[src/rtl/banco_registros_multipuerto.sv]
// Multiport register file: N entries of K bits, one write port, two registered read ports
// and a per-entry pending scoreboard. Define BANCO_BYPASS_EN to forward same-edge writes to the read ports.
module banco_registros_multipuerto #(
   parameter int K        = 12,
   parameter int N        = 8,
   parameter int ZERO_REG = 1,
   localparam int AW      = $clog2(N)
) (
   input  logic          CLK,
   input  logic          Reset,
   input  logic          WE,
   input  logic [AW-1:0] WAddr,
   input  logic [K-1:0]  WData,
   input  logic          Mark,
   input  logic [AW-1:0] MAddr,
   input  logic [AW-1:0] RAddrA,
   input  logic [AW-1:0] RAddrB,
   output logic [K-1:0]  QA,
   output logic [K-1:0]  QB,
   output logic          BusyA,
   output logic          BusyB
);

   localparam logic [AW:0] NumEntries = (AW+1)'(N);

   logic [K-1:0] mem_q [N];
   logic [K-1:0] mem_d [N];
   logic [N-1:0] pend_q, pend_d;
   logic [K-1:0] qA_q, qA_d, qB_q, qB_d;
   logic         busyA_q, busyA_d, busyB_q, busyB_d;
   logic         wrEn, mkEn;

   // An address is live when it names a real entry that is not the hardwired zero register
   function automatic logic addrLive(input logic [AW-1:0] addr);
      return ({1'b0, addr} < NumEntries) && !((ZERO_REG != 0) && (addr == '0));
   endfunction

   // Returns {pending, data} as seen by a read port at this edge
   function automatic logic [K:0] readEntry(input logic [AW-1:0] addr);
      logic [K:0] r;
      r = '0;
      if (addrLive(addr)) begin
         r = {pend_q[addr], mem_q[addr]};
`ifdef BANCO_BYPASS_EN
         if (wrEn && (addr == WAddr))
            r = {mkEn && (MAddr == addr), WData};
`endif
      end
      return r;
   endfunction

   // Mark is applied after the write so a same-edge mark leaves the entry pending
   always_comb begin
      wrEn   = WE && addrLive(WAddr);
      mkEn   = Mark && addrLive(MAddr);
      mem_d  = mem_q;
      pend_d = pend_q;
      if (wrEn) begin
         mem_d[WAddr]  = WData;
         pend_d[WAddr] = 1'b0;
      end
      if (mkEn)
         pend_d[MAddr] = 1'b1;
   end

   always_comb begin
      {busyA_d, qA_d} = readEntry(RAddrA);
      {busyB_d, qB_d} = readEntry(RAddrB);
   end

   always_ff @(posedge CLK) begin
      if (Reset) begin
         for (int i = 0; i < N; i++)
            mem_q[i] <= '0;
         pend_q  <= '0;
         qA_q    <= '0;
         qB_q    <= '0;
         busyA_q <= 1'b0;
         busyB_q <= 1'b0;
      end else begin
         mem_q   <= mem_d;
         pend_q  <= pend_d;
         qA_q    <= qA_d;
         qB_q    <= qB_d;
         busyA_q <= busyA_d;
         busyB_q <= busyB_d;
      end
   end

   assign QA    = qA_q;
   assign QB    = qB_q;
   assign BusyA = busyA_q;
   assign BusyB = busyB_q;

endmodule

[config.mk]
export PLATFORM = asap7
export DESIGN_NAME = banco_registros_multipuerto
export DESIGN_NICKNAME = d
export VERILOG_FILES = /design/src/rtl/banco_registros_multipuerto.sv
export SDC_FILE = /design/constraint.sdc
export NUM_CORES = 1
export LEC_CHECK = 0
export ABC_AREA = 1
export BUFFER_PORTS_ARGS = -buffer_cell BUFx4_ASAP7_75t_R
export CELL_PAD_IN_SITES_DETAIL_PLACEMENT = 1
export CELL_PAD_IN_SITES_GLOBAL_PLACEMENT = 1
export CORE_AREA = 1 1 16.7 16.9
export CORNER = WC
export CTS_CLUSTER_SIZE = 8
export DETAILED_ROUTE_END_ITERATION = 8
export DIE_AREA = 0 0 17.7 17.9
export PLACE_DENSITY_LB_ADDON = 0.05
export RECOVER_POWER = 25
export SETUP_SLACK_MARGIN = 50.0
export SYNTH_ARGS = -nofsm -noshare
export SYNTH_HDL_FRONTEND = slang
export SYNTH_SLANG_ARGS = --single-unit
[constraint.sdc]
# times in ps, capacitances in fF
create_clock -name CLK -period 470 [get_ports CLK]
set_input_delay 47 -clock CLK [delete_from_list [all_inputs] [get_ports CLK]]
set_output_delay 47 -clock CLK [all_outputs]
set_load 1 [all_outputs]
==> results.ini <==
[outcome]
outcome=finished with violations
violations=max-slew violations

[global_routing]
grt_max_degree=40
grt_pass1_vias=7830
grt_util_all_layers_pct=11.4
grt.overflow.total=0
grt_pass1_wl_um=4450

[synth]
synth.most_common_cell=AOI21x1
syn_area_per_cell_um2=0.122
ys_ff_latch=117
synth_cells=893
ys_types=24
synthTopCellsByArea=DFFHQNx1 31%, AOI21x1 13%, OAI21x1 9.6%
seq_area_frac_synth_pct=31.4
synth_area_leader_cell=DFFHQNx1
synthArstFlopShare_pct=0
synth_common_cells=119 x AOI21x1, 117 x DFFHQNx1, 105 x INVx1
yosysWarnings=1
syn_area_um2=109
synthFlopType=DFFHQNx1
synth_top_area_share_pct=31.4
synth_fp_nets=921

[sta]
setup_violations=0
relSlewSlack_pct=-0.378
slew_viol_final=24
max_slew.worst_pin.slew_ps=321
setup_ws_ps=82.8
fmax_mhz=2580
hold_viol_final=0
layout_min_cycle_time_ps=387
period_share_pct=82.4
tns_ps=0
fin_skew_ps=7.07
rsz0062_at_grt=false

[drt]
drc=0
wl_um=2930
vias=7931
vias_per_cell=7.48
ant_nets=0
drtIter0Drc=94
detail_route.wl_per_cell_um=2.76
first_pass_iters=3

[place]
io_buffers=53
place.gp.congestion=0.552
place_worst_setup_slack_ps=96.1
hpwl_um=2000

[cts]
cts_tree=done
postCtsSetupBuffers=0
cts_buffers=17
numClockSinks=117
h-tree-depth=4
cts_root_buffer=BUFx4
cts_resized=0
clockBufferDepth=2
clk_pin_slew_worst_paths_ps=21
clkLatencyLatePin_ps=123
holdBufCountCts=11

[worst_setup_path]
path_buf_inv=1
startpoint_type=input port
slowest_stage=NOR2x1
cpPeakStageDelay_ps=194
end_kind=register
worstPathArrival_ps=478
crit_family=simple AND/OR/NAND/NOR gates
worstPathRequired_ps=560
path_max_fanout=24
critPathKind=in2reg
crit_chain=BUFx4, NAND2x1, NOR2x1, AOI21x1, OA21x2

[finish]
nets=961
area_growth_pct=9.06
antenna_cells=0
layout-drive-gt1-share_pct=23.8
final_util_pct=48.3

[die]
floorplan.initialDensity_pct=44.3
placementRows=58
fp.dieW_um=17.7
die_height_um=17.9
core_area_um2=245
ios=54
die_area_um2=317

[power_and_ir_drop]
power_density_mw_per_mm2=5370
total_power_uw=637
power_leakage_nw=1420
ir_worst_vdd_mv=1.90

[hold_path]
hold_class=in2reg

[run]
drv_cap=0

## tightest hold or removal path, cell delays in order
cell     delay (ps)
BUFx4            44
OAI21x1          19
NOR3x1           20
NOR2x1           16
## power by group
group / switching [mW] / internal (mW) / leakage, nW / total, mW
logic: 0.0672 / 0.0379 / 1000 / 0.106
clock network: 0.0988 / 0.184 / 113 / 0.283
registers: 0.00431 / 0.243 / 304 / 0.247
total: 0.170 / 0.465 / 1420 / 0.637
## cell type report
cell class	count	area (µm²)
clock inverters	4	0.292
flip-flops and latches	117	34.1
multi-input cells	588	61.5
inverters	118	5.50
fillers	1674	127
well taps	116	3.38
repair buffers	91	8.44
clock buffers	27	5.29
## state kept, by name, summed over array words and instances (netlist names)
register  count
QB           12
BusyA         1
pend_q        7
QA           12
mem_q        84
BusyB         1
## through the flow
stage                     area [µm²]  instances  hold WS (ps)
after global placement           112       1019          97.5
after CTS                        119       1061          1.97
after detailed placement         112       1019          97.7
after global routing             118       1061          1.65
after floorplan                  109        893          65.3
final                            118       1061          5.28
## kinds of logic after synthesis
logic type,count (synthesis),share of synthesized area (%)
AO/OA/AOI/OAI,314,32.2
buffers and inverters,188,11.9
flip-flops,117,31.4
AND/OR/NAND/NOR,274,24.5
## cell usage in the layout (no fill, tap or decap), types with 4 or more instances in the layout
cell      count
AOI21x1     119
DFFHQNx1    117
INVx1       106
OAI21x1      89
AO21x1       79
OR3x1        72
NAND2x1      55
BUFx4        53
AND2x2       52
NOR2x1       50
BUFx2        33
NOR2x2       25
BUFx10       22
AOI211x1     15
OA21x2       12
NOR3x1       11
OR4x1         7
INVx3         7
INVx2         5
INVx4         4
BUFx3         4
## worst paths after layout
kind	startpoint	endpoint	slack, ps	cells past startpoint
setup / recovery	WAddr[0]	mem_q[4]$_SDFFE_PP0P_	83	5
hold reg to reg	mem_q[15]$_SDFFE_PP0P_	mem_q[15]$_SDFFE_PP0P_	98	2
hold / removal	RAddrB[2]	QB[0]$_SDFF_PP0_	5	4
setup reg to reg	mem_q[31]$_SDFFE_PP0P_	QA[7]$_SDFF_PP0_	220	5
## layer usage
metal  wire (µm)  track usage, %
M7             0               0
M6             0               0
M5            39            1.85
M4           179            2.40
M3          1580            26.0
M2          1130            24.5
Power figures use the tool's default switching activity.
